Note: the PDK is modified. The flow below ran on ASAP7 with modified .lib files, in which the cells' delays, pin capacitances and power were randomly rescaled. The results are therefore not those of the original ASAP7. The other PDK files (.lef, .gds, wire RC) are unchanged.

### src/rtl/pc_pkg.sv
// Shared definitions for the program-counter unit: next-PC source codes,
// the word step and the default reset vector.
package pc_pkg;

  localparam logic [1:0] PC_SEQ    = 2'b00;
  localparam logic [1:0] PC_BRANCH = 2'b01;
  localparam logic [1:0] PC_JUMP   = 2'b10;
  localparam logic [1:0] PC_JREG   = 2'b11;

  localparam int unsigned WORD_STEP = 4;

  localparam logic [31:0] DEFAULT_RESET_VECTOR = 32'h0000_0000;

  // A fetch target is misaligned when either byte-offset bit is set.
  function automatic logic word_misaligned(input logic [1:0] low_bits);
    return |low_bits;
  endfunction

endpackage

### src/rtl/return_stack.sv
// Circular return-address stack with saturating count; a push when full
// overwrites the oldest entry, and a pop when empty leaves the state alone.
module return_stack #(
  parameter int WIDTH     = 32,
  parameter int RAS_DEPTH = 4
) (
  input  logic             clk,
  input  logic             reset,
  input  logic             en,
  input  logic             push,
  input  logic             pop,
  input  logic [WIDTH-1:0] push_data,
  output logic [WIDTH-1:0] top,
  output logic             empty,
  output logic             full
);

  localparam int PTR_W = $clog2(RAS_DEPTH);
  localparam int CNT_W = PTR_W + 1;
  localparam logic [CNT_W-1:0] DEPTH_C = CNT_W'(RAS_DEPTH);
  localparam logic [CNT_W-1:0] CNT_ZERO = {CNT_W{1'b0}};
  localparam logic [CNT_W-1:0] CNT_ONE  = {{(CNT_W-1){1'b0}}, 1'b1};
  localparam logic [PTR_W-1:0] PTR_ONE  = {{(PTR_W-1){1'b0}}, 1'b1};

  logic [WIDTH-1:0] mem_r [RAS_DEPTH];
  logic [PTR_W-1:0] top_r;
  logic [CNT_W-1:0] count_r;
  logic [PTR_W-1:0] above_s;
  logic             has_entry_s;

  assign above_s     = top_r + PTR_ONE;
  assign has_entry_s = (count_r != CNT_ZERO);

  // Stack storage, top pointer and occupancy count.
  always_ff @(posedge clk) begin
    if (reset) begin
      top_r   <= {PTR_W{1'b0}};
      count_r <= CNT_ZERO;
      for (int i = 0; i < RAS_DEPTH; i++) begin
        mem_r[i] <= {WIDTH{1'b0}};
      end
    end else if (en) begin
      // Call+return together swaps the top entry in place.
      if (push && pop && has_entry_s) begin
        mem_r[top_r] <= push_data;
      end else if (push) begin
        mem_r[above_s] <= push_data;
        top_r          <= above_s;
        if (count_r != DEPTH_C) begin
          count_r <= count_r + CNT_ONE;
        end
      end else if (pop && has_entry_s) begin
        top_r   <= top_r - PTR_ONE;
        count_r <= count_r - CNT_ONE;
      end
    end
  end

  assign top   = mem_r[top_r];
  assign empty = (count_r == CNT_ZERO);
  assign full  = (count_r == DEPTH_C);

endmodule

### src/rtl/pc_unit.sv
// Program-counter unit: next-PC selection (sequential, branch, jump, register
// jump), stall hold, reset vector and return-address prediction for jr $ra.
module pc_unit
  import pc_pkg::*;
#(
  parameter int               WIDTH        = 32,
  parameter logic [WIDTH-1:0] RESET_VECTOR = WIDTH'(DEFAULT_RESET_VECTOR),
  parameter int               JUMP_BITS    = 26,
  parameter int               RAS_DEPTH    = 4
) (
  input  logic                 clk,
  input  logic                 reset,
  input  logic                 stall,
  input  logic [1:0]           mode,
  input  logic                 branch_taken,
  input  logic [15:0]          branch_offset,
  input  logic [JUMP_BITS-1:0] jump_index,
  input  logic [WIDTH-1:0]     reg_target,
  input  logic                 call,
  input  logic                 ret,
  output logic [WIDTH-1:0]     pc,
  output logic [WIDTH-1:0]     pc_plus4,
  output logic                 ras_empty,
  output logic                 ras_full,
  output logic                 misaligned
);

  logic [WIDTH-1:0] pc_r;
  logic             misaligned_r;
  logic [WIDTH-1:0] pc_plus4_s;
  logic [WIDTH-1:0] branch_disp_s;
  logic [WIDTH-1:0] jump_target_s;
  logic [WIDTH-1:0] ras_top_s;
  logic [WIDTH-1:0] next_raw_s;
  logic             push_s;
  logic             pop_s;

  assign pc_plus4_s    = pc_r + WIDTH'(WORD_STEP);
  assign branch_disp_s = {{(WIDTH-18){branch_offset[15]}}, branch_offset, 2'b00};
  assign jump_target_s = {pc_plus4_s[WIDTH-1:JUMP_BITS+2], jump_index, 2'b00};

  // Link/return requests are honoured only in the modes that can carry them.
  assign push_s = call && ((mode == PC_JUMP) || (mode == PC_JREG));
  assign pop_s  = ret && (mode == PC_JREG);

  return_stack #(
    .WIDTH     (WIDTH),
    .RAS_DEPTH (RAS_DEPTH)
  ) u_ras (
    .clk       (clk),
    .reset     (reset),
    .en        (~stall),
    .push      (push_s),
    .pop       (pop_s),
    .push_data (pc_plus4_s),
    .top       (ras_top_s),
    .empty     (ras_empty),
    .full      (ras_full)
  );

  // Next-PC source selection before alignment.
  always_comb begin
    next_raw_s = pc_plus4_s;
    case (mode)
      PC_SEQ: begin
        next_raw_s = pc_plus4_s;
      end
      PC_BRANCH: begin
        if (branch_taken) begin
          next_raw_s = pc_plus4_s + branch_disp_s;
        end else begin
          next_raw_s = pc_plus4_s;
        end
      end
      PC_JUMP: begin
        next_raw_s = jump_target_s;
      end
      PC_JREG: begin
        if (pop_s && !ras_empty) begin
          next_raw_s = ras_top_s;
        end else begin
          next_raw_s = reg_target;
        end
      end
      default: begin
        next_raw_s = pc_plus4_s;
      end
    endcase
  end

  // PC register and misalignment flag, frozen while stalled.
  always_ff @(posedge clk) begin
    if (reset) begin
      pc_r         <= RESET_VECTOR;
      misaligned_r <= 1'b0;
    end else if (!stall) begin
      pc_r         <= {next_raw_s[WIDTH-1:2], 2'b00};
      misaligned_r <= word_misaligned(next_raw_s[1:0]);
    end
  end

  assign pc         = pc_r;
  assign pc_plus4   = pc_plus4_s;
  assign misaligned = misaligned_r;

endmodule

### config.mk
export PLATFORM = asap7
export DESIGN_NAME = pc_unit
export DESIGN_NICKNAME = d
export VERILOG_FILES = /design/src/rtl/pc_pkg.sv /design/src/rtl/return_stack.sv /design/src/rtl/pc_unit.sv
export SDC_FILE = /design/constraint.sdc
export NUM_CORES = 1
export LEC_CHECK = 0
export ABC_AREA = 0
export BUFFER_PORTS_ARGS = -buffer_cell BUFx2_ASAP7_75t_R
export CAP_MARGIN = 40
export CORE_ASPECT_RATIO = 1.4
export CORE_UTILIZATION = 52
export CORNER = TC
export CTS_BUF_LIST = BUFx8_ASAP7_75t_R
export DETAILED_ROUTE_END_ITERATION = 8
export PLACE_DENSITY = 0.76
export SLEW_MARGIN = 20
export SYNTH_ARGS = -nofsm -noshare
export SYNTH_HDL_FRONTEND = slang
export SYNTH_SLANG_ARGS = --single-unit
export TC_NLDM_LIB_FILES = /design/modified/asap7sc7p5t_AO_RVT_TT_nldm_211120.lib /design/modified/asap7sc7p5t_INVBUF_RVT_TT_nldm_220122.lib /design/modified/asap7sc7p5t_OA_RVT_TT_nldm_211120.lib /design/modified/asap7sc7p5t_SIMPLE_RVT_TT_nldm_211120.lib /design/modified/asap7sc7p5t_SEQ_RVT_TT_nldm_220123.lib
### constraint.sdc
# times in ps, capacitances in fF
create_clock -name clk -period 330 [get_ports clk]
set_clock_uncertainty 5 [all_clocks]
set_input_delay 66 -clock clk [delete_from_list [all_inputs] [get_ports clk]]
set_output_delay 66 -clock clk [all_outputs]
set_load 1 [all_outputs]
### asap7_excerpts/config.mk
# From asap7/config.mk (excerpt)
# The design's config.mk overrides what is set with ?=.
export DONT_USE_CELLS          = *x1p*_ASAP7* *xp*_ASAP7*
export DONT_USE_CELLS          += SDF* ICG*
export PLACE_DENSITY ?= 0.60
export MIN_ROUTING_LAYER       ?= M2
export MIN_CLK_ROUTING_LAYER   ?= M4
export MAX_ROUTING_LAYER       ?= M7
### asap7_excerpts/tech.lef
# From asap7/lef/asap7_tech_1x_201209.lef (excerpt)
LAYER M1
  TYPE ROUTING ;
  DIRECTION VERTICAL ;
  PITCH 0.036 ;
  WIDTH 0.018 ;
END M1
LAYER M2
  TYPE ROUTING ;
  DIRECTION HORIZONTAL ;
  WIDTH 0.018 ;
  PITCH 0.045 0.036 ;
END M2
LAYER M3
  TYPE ROUTING ;
  DIRECTION VERTICAL ;
  PITCH 0.036 ;
  WIDTH 0.018 ;
END M3
LAYER M4
  TYPE ROUTING ;
  DIRECTION HORIZONTAL ;
  PITCH 0.048 ;
  WIDTH 0.024 ;
END M4
LAYER M5
  TYPE ROUTING ;
  DIRECTION VERTICAL ;
  PITCH 0.048 ;
  WIDTH 0.024 ;
END M5
LAYER M6
  TYPE ROUTING ;
  DIRECTION HORIZONTAL ;
  PITCH 0.064 ;
  WIDTH 0.032 ;
END M6
LAYER M7
  TYPE ROUTING ;
  DIRECTION VERTICAL ;
  PITCH 0.064 ;
  WIDTH 0.032 ;
  TYPE ROUTING ;
  DIRECTION VERTICAL ;
END M7
# From asap7/lef/asap7sc7p5t_28_R_1x_220121a.lef (excerpt)
SITE asap7sc7p5t
  CLASS CORE ;
  SIZE 0.054 BY 0.270 ;
END asap7sc7p5t
### asap7_excerpts/setRC.tcl
# From asap7/setRC.tcl (excerpt)
# Resistance in kohm and capacitance in fF, per um of wire. Final timing uses extracted values instead.
set_layer_rc -layer M2 -resistance 4.62311E-02 -capacitance 1.84542E-01
set_layer_rc -layer M3 -resistance 3.63251E-02 -capacitance 1.53955E-01
set_layer_rc -layer M4 -resistance 2.03083E-02 -capacitance 1.89434E-01
set_layer_rc -layer M5 -resistance 1.93005E-02 -capacitance 1.71593E-01
set_layer_rc -layer M6 -resistance 1.18619E-02 -capacitance 1.76146E-01
set_layer_rc -layer M7 -resistance 1.25311E-02 -capacitance 1.47030E-01
set_wire_rc -signal -resistance 3.23151E-02 -capacitance 1.73323E-01
set_wire_rc -clock -resistance 5.13971E-02 -capacitance 1.44549E-01
### asap7_excerpts/modified/cells.lib
/* modified .lib: these are not the original PDK's values */
/* An excerpt, not the whole library; the values are the modified ones that the flow read. Cells:
   for some kinds of gate, the type with the most instances after synthesis. Some cells of the worst
   setup path after synthesis are included. Some of that path's arcs have their delay table, with
   only the index points near the path's slews and loads. Where several tables fit an arc's edges,
   the slowest sets its delay; tables that set no delay on this path are left out. Further tables
   are examples, with their first few index points only. All files have the units and conditions of
   the first. Everything else is left out. */
/* /design/modified/asap7sc7p5t_AO_RVT_TT_nldm_211120.lib (modified) */
library (asap7sc7p5t_AO_RVT_TT_nldm_211120) {
  delay_model : table_lookup;
  capacitive_load_unit (1,ff);
  leakage_power_unit : "1pW";
  time_unit : "1ps";
  voltage_unit : "1V";
  nom_voltage : 0.7;
  lu_table_template (delay_template_7x7_x1) {
    variable_1 : input_net_transition;
    variable_2 : total_output_net_capacitance;
  }
  cell (AO21x1_ASAP7_75t_R) {
    area : 0.08748;
    leakage_power () {
      value : 58.2398;
    }
    pin (Y) {
      direction : output;
      function : "(A1 * A2) + (B)";
      timing () {
        related_pin : "A1";
        timing_sense : positive_unate;
        timing_type : combinational;
        cell_rise (delay_template_7x7_x1) {
          index_1 ("5, 10, 20");
          index_2 ("0.72, 1.44");
          values ( \
            "9.92881, 11.8776", \
            "10.5886, 12.5364", \
            "11.8004, 13.7503" \
          );
        }
      }
    }
    pin (A1) {
      direction : input;
      capacitance : 0.405898;
    }
    pin (A2) {
      direction : input;
      capacitance : 0.416115;
    }
    pin (B) {
      direction : input;
      capacitance : 0.416638;
    }
  }
}
/* /design/modified/asap7sc7p5t_INVBUF_RVT_TT_nldm_220122.lib (modified) */
library (asap7sc7p5t_INVBUF_RVT_TT_nldm_211120) {
  lu_table_template (delay_template_7x7_x1) {
    variable_1 : input_net_transition;
    variable_2 : total_output_net_capacitance;
  }
  cell (BUFx2_ASAP7_75t_R) {
    area : 0.0729;
    leakage_power () {
      value : 75.0343;
    }
    pin (Y) {
      direction : output;
      function : "A";
      timing () {
        related_pin : "A";
        timing_sense : positive_unate;
        timing_type : combinational;
        cell_fall (delay_template_7x7_x1) {
          index_1 ("5, 10, 20");
          index_2 ("2.88, 5.76");
          values ( \
            "19.5811, 24.3703", \
            "21.1345, 25.9242", \
            "24.4054, 29.1341" \
          );
        }
      }
    }
    pin (A) {
      direction : input;
      capacitance : 0.438109;
    }
  }
  cell (INVx1_ASAP7_75t_R) {
    area : 0.04374;
    leakage_power () {
      value : 17.9056;
    }
    pin (Y) {
      direction : output;
      function : "!A";
      timing () {
        related_pin : "A";
        timing_sense : negative_unate;
        timing_type : combinational;
        cell_fall (delay_template_7x7_x1) {
          index_1 ("40, 80");
          index_2 ("1.44, 2.88");
          values ( \
            "9.08953, 12.5374", \
            "12.0961, 16.9303" \
          );
        }
      }
    }
    pin (A) {
      direction : input;
      capacitance : 0.564134;
    }
  }
}
/* /design/modified/asap7sc7p5t_OA_RVT_TT_nldm_211120.lib (modified) */
library (asap7sc7p5t_OA_RVT_TT_nldm_211120) {
  lu_table_template (delay_template_7x7_x1) {
    variable_1 : input_net_transition;
    variable_2 : total_output_net_capacitance;
  }
  power_lut_template (power_template_7x7_x1) {
    variable_1 : input_transition_time;
    variable_2 : total_output_net_capacitance;
  }
  cell (OA222x2_ASAP7_75t_R) {
    area : 0.17496;
    pin (Y) {
      direction : output;
      function : "(A1 * B1 * C1) + (A1 * B1 * C2) + (A1 * B2 * C1) + (A1 * B2 * C2) + (A2 * B1 * C1) + (A2 * B1 * C2) + (A2 * B2 * C1) + (A2 * B2 * C2)";
      timing () {
        related_pin : "B1";
        timing_sense : positive_unate;
        timing_type : combinational;
        when : "(!A1 * A2 * !B2 * !C1 * C2)";
        cell_fall (delay_template_7x7_x1) {
          index_1 ("5, 10");
          index_2 ("1.44, 2.88");
          values ( \
            "20.6124, 23.4024", \
            "21.6975, 24.4874" \
          );
        }
      }
    }
    pin (A1) {
      direction : input;
      capacitance : 0.57729;
    }
    pin (A2) {
      direction : input;
      capacitance : 0.534521;
    }
    pin (B1) {
      direction : input;
      capacitance : 0.533705;
    }
    pin (B2) {
      direction : input;
      capacitance : 0.488934;
    }
    pin (C1) {
      direction : input;
      capacitance : 0.537512;
    }
    pin (C2) {
      direction : input;
      capacitance : 0.504883;
    }
  }
  cell (OAI21x1_ASAP7_75t_R) {
    area : 0.11664;
    leakage_power () {
      value : 75.6459;
    }
    pin (Y) {
      direction : output;
      function : "(!A1 * !A2) + (!B)";
      internal_power () {
        related_pin : "B";
        when : "(!A1 * A2)";
        rise_power (power_template_7x7_x1) {
          index_1 ("5, 10");
          index_2 ("0.72, 1.44");
          values ( \
            "0.343416, 0.347105", \
            "0.333413, 0.340093" \
          );
        }
      }
    }
    pin (A1) {
      direction : input;
      capacitance : 1.09015;
    }
    pin (A2) {
      direction : input;
      capacitance : 0.933447;
    }
    pin (B) {
      direction : input;
      capacitance : 1.22568;
    }
  }
}
/* /design/modified/asap7sc7p5t_SIMPLE_RVT_TT_nldm_211120.lib (modified) */
library (asap7sc7p5t_SIMPLE_RVT_TT_nldm_211120) {
  lu_table_template (delay_template_7x7_x1) {
    variable_1 : input_net_transition;
    variable_2 : total_output_net_capacitance;
  }
  power_lut_template (power_template_7x7_x1) {
    variable_1 : input_transition_time;
    variable_2 : total_output_net_capacitance;
  }
  cell (AND2x2_ASAP7_75t_R) {
    area : 0.08748;
    leakage_power () {
      value : 56.9187;
    }
    pin (Y) {
      direction : output;
      function : "(A * B)";
      timing () {
        related_pin : "A";
        timing_sense : positive_unate;
        timing_type : combinational;
        cell_fall (delay_template_7x7_x1) {
          index_1 ("5, 10, 20, 40");
          index_2 ("2.88, 5.76, 11.52");
          values ( \
            "17.5742, 21.6158, 28.9875", \
            "18.9648, 22.9484, 30.4015", \
            "21.6839, 25.6945, 33.101", \
            "26.7989, 30.8489, 38.2704" \
          );
        }
      }
    }
    pin (A) {
      direction : input;
      capacitance : 0.401161;
    }
    pin (B) {
      direction : input;
      capacitance : 0.436847;
    }
  }
  cell (FAx1_ASAP7_75t_R) {
    area : 0.20412;
    pin (CON) {
      direction : output;
      function : "(!A * !B) + (!A * !CI) + (!B * !CI)";
      timing () {
        related_pin : "B";
        timing_sense : negative_unate;
        timing_type : combinational;
        when : "(!A * CI)";
        cell_rise (delay_template_7x7_x1) {
          index_1 ("10, 20");
          index_2 ("1.44, 2.88");
          values ( \
            "18.3905, 25.9282", \
            "20.4984, 28.0405" \
          );
        }
      }
    }
    pin (SN) {
      direction : output;
      function : "(A * B * !CI) + (A * !B * CI) + (!A * B * CI) + (!A * !B * !CI)";
    }
    pin (A) {
      direction : input;
      capacitance : 1.42503;
    }
    pin (B) {
      direction : input;
      capacitance : 1.55743;
    }
    pin (CI) {
      direction : input;
      capacitance : 1.16568;
    }
  }
  cell (MAJx2_ASAP7_75t_R) {
    area : 0.13122;
    leakage_power () {
      value : 84.5556;
    }
    pin (Y) {
      direction : output;
      function : "(A * B) + (A * C) + (B * C)";
    }
    pin (A) {
      direction : input;
      capacitance : 0.466142;
    }
    pin (B) {
      direction : input;
      capacitance : 0.879614;
    }
    pin (C) {
      direction : input;
      capacitance : 0.748028;
    }
  }
  cell (NAND2x1_ASAP7_75t_R) {
    area : 0.08748;
    leakage_power () {
      value : 52.0042;
    }
    pin (Y) {
      direction : output;
      function : "(!A) + (!B)";
      timing () {
        related_pin : "A";
        timing_sense : negative_unate;
        timing_type : combinational;
        cell_rise (delay_template_7x7_x1) {
          index_1 ("5, 10");
          index_2 ("0.72, 1.44");
          values ( \
            "7.99037, 10.2728", \
            "9.31123, 11.6686" \
          );
        }
      }
    }
    pin (A) {
      direction : input;
      capacitance : 0.81195;
    }
    pin (B) {
      direction : input;
      capacitance : 0.812071;
    }
  }
  cell (NOR2x1_ASAP7_75t_R) {
    area : 0.08748;
    leakage_power () {
      value : 47.5964;
    }
    pin (Y) {
      direction : output;
      function : "(!A * !B)";
    }
    pin (A) {
      direction : input;
      capacitance : 0.660898;
    }
    pin (B) {
      direction : input;
      capacitance : 0.671339;
    }
  }
  cell (NOR2x2_ASAP7_75t_R) {
    area : 0.1458;
    pin (Y) {
      direction : output;
      function : "(!A * !B)";
      timing () {
        related_pin : "B";
        timing_sense : negative_unate;
        timing_type : combinational;
        cell_rise (delay_template_7x7_x1) {
          index_1 ("5, 10, 20, 40");
          index_2 ("1.44, 2.88");
          values ( \
            "6.17596, 8.32552", \
            "7.31931, 9.52632", \
            "9.19687, 11.8474", \
            "11.7088, 15.1668" \
          );
        }
      }
    }
    pin (A) {
      direction : input;
      capacitance : 1.27432;
    }
    pin (B) {
      direction : input;
      capacitance : 1.35355;
    }
  }
  cell (OR3x1_ASAP7_75t_R) {
    area : 0.08748;
    leakage_power () {
      value : 54.3326;
    }
    pin (Y) {
      direction : output;
      function : "(A) + (B) + (C)";
      internal_power () {
        related_pin : "C";
        rise_power (power_template_7x7_x1) {
          index_1 ("5, 10");
          index_2 ("0.72, 1.44");
          values ( \
            "0.0908025, 0.0946016", \
            "0.0874546, 0.0911831" \
          );
        }
      }
    }
    pin (A) {
      direction : input;
      capacitance : 0.449547;
    }
    pin (B) {
      direction : input;
      capacitance : 0.420327;
    }
    pin (C) {
      direction : input;
      capacitance : 0.420544;
    }
  }
  cell (OR4x1_ASAP7_75t_R) {
    area : 0.10206;
    pin (Y) {
      direction : output;
      function : "(A) + (B) + (C) + (D)";
      timing () {
        related_pin : "D";
        timing_sense : positive_unate;
        timing_type : combinational;
        cell_fall (delay_template_7x7_x1) {
          index_1 ("5, 10");
          index_2 ("0.72, 1.44");
          values ( \
            "27.5055, 30.5586", \
            "28.2635, 31.3071" \
          );
        }
      }
    }
    pin (A) {
      direction : input;
      capacitance : 0.453093;
    }
    pin (B) {
      direction : input;
      capacitance : 0.41941;
    }
    pin (C) {
      direction : input;
      capacitance : 0.416311;
    }
    pin (D) {
      direction : input;
      capacitance : 0.431096;
    }
  }
  cell (TIELOx1_ASAP7_75t_R) {
    area : 0.04374;
    leakage_power () {
      value : 0.877463;
    }
    pin (L) {
      direction : output;
      function : "0";
    }
  }
  cell (XNOR2x1_ASAP7_75t_R) {
    area : 0.17496;
    pin (Y) {
      direction : output;
      function : "(A * B) + (!A * !B)";
      timing () {
        related_pin : "B";
        timing_sense : positive_unate;
        timing_type : combinational;
        when : "A";
        cell_rise (delay_template_7x7_x1) {
          index_1 ("5, 10");
          index_2 ("0.72, 1.44");
          values ( \
            "11.0385, 12.2239", \
            "11.6913, 12.8757" \
          );
        }
      }
    }
    pin (A) {
      direction : input;
      capacitance : 1.29163;
    }
    pin (B) {
      direction : input;
      capacitance : 1.2889;
    }
  }
  cell (XNOR2x2_ASAP7_75t_R) {
    area : 0.16038;
    leakage_power () {
      value : 120.634;
    }
    pin (Y) {
      direction : output;
      function : "(A * B) + (!A * !B)";
    }
    pin (A) {
      direction : input;
      capacitance : 0.826757;
    }
    pin (B) {
      direction : input;
      capacitance : 0.799296;
    }
  }
}
/* /design/modified/asap7sc7p5t_SEQ_RVT_TT_nldm_220123.lib (modified) */
library (asap7sc7p5t_SEQ_RVT_TT_nldm_220123) {
  lu_table_template (delay_template_7x7) {
    variable_1 : input_net_transition;
    variable_2 : total_output_net_capacitance;
  }
  power_lut_template (passive_power_template_7x1) {
    variable_1 : input_transition_time;
  }
  cell (DFFHQNx1_ASAP7_75t_R) {
    area : 0.2916;
    leakage_power () {
      value : 80.4079;
    }
    pin (QN) {
      direction : output;
      function : "IQN";
      timing () {
        related_pin : "CLK";
        timing_sense : non_unate;
        timing_type : rising_edge;
        cell_fall (delay_template_7x7) {
          index_1 ("5, 10");
          index_2 ("1.44, 2.88, 5.76");
          values ( \
            "32.9089, 38.3142, 46.3913", \
            "34.0382, 39.444, 47.5214" \
          );
        }
      }
    }
    pin (CLK) {
      direction : input;
      capacitance : 0.356052;
      internal_power () {
        when : "(!D * !QN)";
        fall_power (passive_power_template_7x1) {
          index_1 ("5, 10, 20");
          values ( \
            "0.751726, 0.747231, 0.739503" \
          );
        }
      }
    }
    pin (D) {
      direction : input;
      capacitance : 0.419117;
    }
    ff (IQN,IQNN) {
      clocked_on : "CLK";
      next_state : "!D";
    }
  }
}
The following results are with the modified .lib, not the original.
==> The excerpt's cells in the synthesized netlist <==
{ "synth_cells_by_type": {"columns": ["cell", "count", "total_area_um2"], "rows": [
  ["DFFHQNx1", 158, 46.073],
  ["BUFx2", 139, 10.133],
  ["OR3x1", 136, 11.897],
  ["OAI21x1", 132, 15.396],
  ["NAND2x1", 131, 11.460],
  ["INVx1", 106, 4.636],
  ["AO21x1", 88, 7.698],
  ["XNOR2x2", 44, 7.057],
  ["AND2x2", 43, 3.762],
  ["NOR2x1", 33, 2.887],
  ["OR4x1", 23, 2.347],
  ["MAJx2", 9, 1.181],
  ["NOR2x2", 4, 0.583],
  ["FAx1", 2, 0.408],
  ["XNOR2x1", 2, 0.350],
  ["OA222x2", 1, 0.175],
  ["TIELOx1", 1, 0.044],
  ["other types (31)", 410, 49.120],
  ["all cells", 1462, 175.208]
]} }

==> Worst setup path after synthesis, arc by arc <==
Ideal clock, no wire load.
{ "synth_launch": {"kind": "register to register", "launch_clk_at_ps": 0.0} }
{ "synth_arcs": {"columns": ["cell", "arc", "edges", "input_slew_ps", "fanout", "load_cap_fF", "cell_delay_ps"], "rows": [
  ["DFFHQNx1", "CLK->QN", "rise->fall", 0.0, 2, 1.52, 32.1],
  ["BUFx3", "A->Y", "fall->fall", 16.6, 10, 6.06, 24.6],
  ["OR3x1", "A->Y", "fall->fall", 16.6, 1, 0.44, 20.4],
  ["BUFx2", "A->Y", "fall->fall", 7.7, 8, 4.41, 23.0],
  ["AND2x2", "A->Y", "fall->fall", 17.5, 5, 4.12, 22.7],
  ["FAx1", "B->CON", "fall->rise", 14.2, 3, 2.40, 24.3],
  ["INVx1", "A->Y", "rise->fall", 40.2, 4, 2.16, 10.8],
  ["AND5x1", "E->Y", "fall->fall", 12.1, 1, 0.43, 18.7],
  ["OR4x1", "D->Y", "fall->fall", 5.6, 1, 0.57, 27.0],
  ["OA21x2", "A2->Y", "fall->fall", 9.7, 1, 0.53, 15.8],
  ["OA222x2", "B1->Y", "fall->fall", 5.7, 4, 2.14, 22.1],
  ["OA21x2", "A1->Y", "fall->fall", 11.1, 4, 2.47, 19.2],
  ["OA211x2", "A2->Y", "fall->fall", 10.2, 3, 2.79, 25.3],
  ["NOR2x2", "B->Y", "fall->rise", 13.9, 1, 1.28, 7.8],
  ["XNOR2x1", "B->Y", "rise->rise", 9.0, 2, 1.12, 12.2],
  ["AND5x1", "E->Y", "rise->rise", 11.7, 1, 0.41, 30.4],
  ["OR3x1", "C->Y", "rise->rise", 10.8, 1, 0.99, 13.1],
  ["BUFx6f", "A->Y", "rise->rise", 9.1, 1, 0.42, 12.8]
]} }
{ "synth_capture": {"arrival_time_ps": 362.4, "required_ps": 318.1, "setup_slack_ps": -44.2} }

The following results are with the modified .lib, not the original.
==> metrics <==
IO Port Bufs=approximately 140; gpl congestion=0.6355; fin util=0.5952; Clock Path Buffers=2; Worst-Margin Slew=177.9 ps; M4 usage=0.02716; die area=approximately 420 um^2; power per cell area=9201 nW/um^2; unrepaired setup endpoints after global routing=true; Data arrival, critical path=~400 ps; share of layout cells above drive strength 1=0.3943; Max VDD drop=roughly 0.0041 V; wire per inst=2.705 um; Core Rows=80; Final Hold Vio Count=0; WL final=roughly 4.8 mm; synthesis-to-layout area growth=13.33%; routed length on M2=1.472 mm; first-pass GRT wire length=about 7 mm; Pre-antenna DRT Iters=4; global-route track usage on M3=0.2962; DRC viols=0; Place WS=-25.76 ps; diode count=0; DP Area=186.2 um^2; Crit path largest cell delay=44 ps; register area share after synthesis=0.2630; post-route cell area=198.6 um^2; Slew Limit Fails=0; crit path kind=flip-flop to flip-flop; M4 WL=622 um; M2 Usage GRT=0.2874; maximum clock frequency=2909 MHz; Post-DP HPWL=around 3.4 mm; Top delay family on crit path=compound AO/OA/AOI/OAI gates; CTS clk-pin slew, worst paths=15 ps; M3 WL post-DR=roughly 2.5 mm; DR iter-0 viols=472; Netlist Area Pre-Place=175.2 um^2; HP Class=flip-flop to flip-flop; Vias=approximately 15000; GRT Max-Usage Layer=M3; highest-delay cell along the critical path=DFFHQNx2; CP most frequent cell=OA21x2; Die Wd=17.51 um; hold_ws=30.95 ps; post-synthesis async set-or-reset flop share=0; fillcell total=1780; grt total ovfl=0; Buf/Inv on CP=2; CTS tree=done; Setup TNS=-74.67 ps; largest net degree at the start of global routing=99; worst-skew pair later-pin latency=56 ps; initial core utilization=0.5252; Final #Nets=1689; Root Buffer=BUFx8; Post-synth top flop=DFFHQNx1; FF+latch count, synth=158; Total GRT Usage=0.1351; commonest non-fill, non-tap cell in the layout=DFFHQNx1; Max-Cap Viols=0; vias per inst=~8.4; synthesized area per cell=0.1198 um^2; Final ANT Viol Nets=0; Cells after Synth=1462; critical path required time=377 ps; vias in the first global route=around 13000; TritonCTS Buffers=17; Critical Path Start Type=flip-flop; CP Capture Type=flip-flop; crit path cell chain=BUFx6f, OR3x1, AND2x4, FAx1, INVx1, AND5x1, OR4x1, OA21x2, OA222x2, OA21x2, OA21x2, OR5x1, AO21x1, OA211x2, OA31x2; status=finished, violations left; failing checks=negative setup slack; YS warnings=1; Critical Path Fanout Max=5; final setup vio count=11; Die Height=23.72 um; Worst slew margin=0.4439; Unique masters post-synth=48; final setup margin=-13.73 ps; minimum clock period=343.7 ps; clk sink count=roughly 160; Final period util=1.042; Pleak=0.09194 uW; io pins=149; most frequent cells in the layout=156 x DFFHQNx1, 134 x OR3x1, 134 x BUFx2, 132 x OAI21x1, 126 x NAND2x1; H-tree levels=4; Core Region=between 300 and 400 um^2
[flip-flops by register name, indices dropped and copies added (netlist names), named ones only]
register	count
u_ras.top_r	2
misaligned	1
u_ras.count_r	3
u_ras.mem_r	120
pc	30
[logic make-up after synthesis]
logic type      count (synthesis)  share of synthesized area
other cells                     1                  0.0002496
simple gates                  505                     0.2669
xor+xnor                       51                    0.04685
fa+ha+maj                      11                   0.009070
compound gates                463                     0.3135
flops                         158                     0.2630
buf+inv                       273                     0.1005
[through the flow]
step / power, uW / cells
floorplan: 1150 / 1465
global placement: 1260 / 1693
detailed placement: 1262 / 1693
CTS: 1798 / 1749
global route: 1858 / 1778
finish: 1827 / 1778
[final timing paths]
kind,startpoint,to,slack (ps),cells past startpoint
max,pc[2],pc[27],-14,15
min,u_ras.mem_r[3][5],u_ras.mem_r[3][5],31,2
max reg2reg,pc[2],pc[27],-14,15
min reg2reg,u_ras.mem_r[3][5],u_ras.mem_r[3][5],31,2
[per-layer routing]
metal	vias up	share of wire
M2	8005	0.31
M3	1292	0.52
M4	179	0.13
M7	-	0.00083
M5	6	0.043
M1	5461	-
M6	2	0.00042
[cells in the mapped netlist (2+ instances only)]
cell / instances / area share
AO32x1: 22 / 0.015
NAND2x2: 4 / 0.0033
AND3x1: 38 / 0.019
NOR2x2: 4 / 0.0033
BUFx6f: 6 / 0.0050
AO21x1: 88 / 0.044
OR3x1: 136 / 0.068
AO222x2: 3 / 0.0030
XNOR2x2: 44 / 0.040
OAI22x1: 2 / 0.0017
OA211x2: 78 / 0.052
AO211x2: 7 / 0.0093
AOI221x1: 3 / 0.0035
OR4x1: 23 / 0.013
OAI21x1: 132 / 0.088
OA31x2: 3 / 0.0037
XOR2x2: 5 / 0.0046
AND4x1: 11 / 0.0064
DFFHQNx1: 158 / 0.26
OA21x2: 40 / 0.023
NAND3x1: 2 / 0.0018
AOI211x1: 10 / 0.010
INVx2: 5 / 0.0017
XNOR2x1: 2 / 0.0020
NAND2x1: 131 / 0.065
NOR2x1: 33 / 0.016
BUFx2: 139 / 0.058
OR2x2: 46 / 0.023
AND5x1: 11 / 0.0073
AO221x1: 50 / 0.042
INVx1: 106 / 0.026
AND2x2: 43 / 0.021
AOI21x1: 15 / 0.010
AO31x2: 2 / 0.0027
AOI22x1: 2 / 0.0017
BUFx3: 14 / 0.0070
NOR3x1: 11 / 0.010
OR5x1: 12 / 0.0080
AO22x1: 3 / 0.0022
FAx1: 2 / 0.0023
MAJx2: 9 / 0.0067
[where the power goes]
part | internal [uW] | total (uW) | switching, uW
combinational | 300 | 509 | 209
sequential | 772 | 785 | 12.8
clock | 344 | 534 | 189
total | 1420 | 1830 | 411
[layout make-up]
cell class,instances,area (um^2),area share
repair buffers,282,24.93,0.1256
multi-input cells,1030,113.2,0.5702
inverters,112,5.147,0.02592
well taps,160,4.666,0.02350
tie cells,4,0.1750,0.0008811
clock buffers,19,3.324,0.01674
clock inverters,13,1.006,0.005066
flip-flops and latches,158,46.10,0.2322
[worst register-to-register path, delay by kind of cell, from the launching register on]
kind	cells	stage delay (ps)
AOI/OAI and AO/OA	7	130
adders and majority gates	1	16
buffers and inverters	2	30
DFF	1	44
and+or+nand+nor	5	114
[repair_timing]
| item | in CTS | in global routing |
|---|---|---|
| pin swaps | 37 | 41 |
| setup endpoints to repair | 17 | 36 |
| hold buffers | 0 | 0 |
| setup buffers | 28 | 31 |
| gates resized for setup | 37 | 46 |
Note: power is estimated with default switching activity, not from simulation.
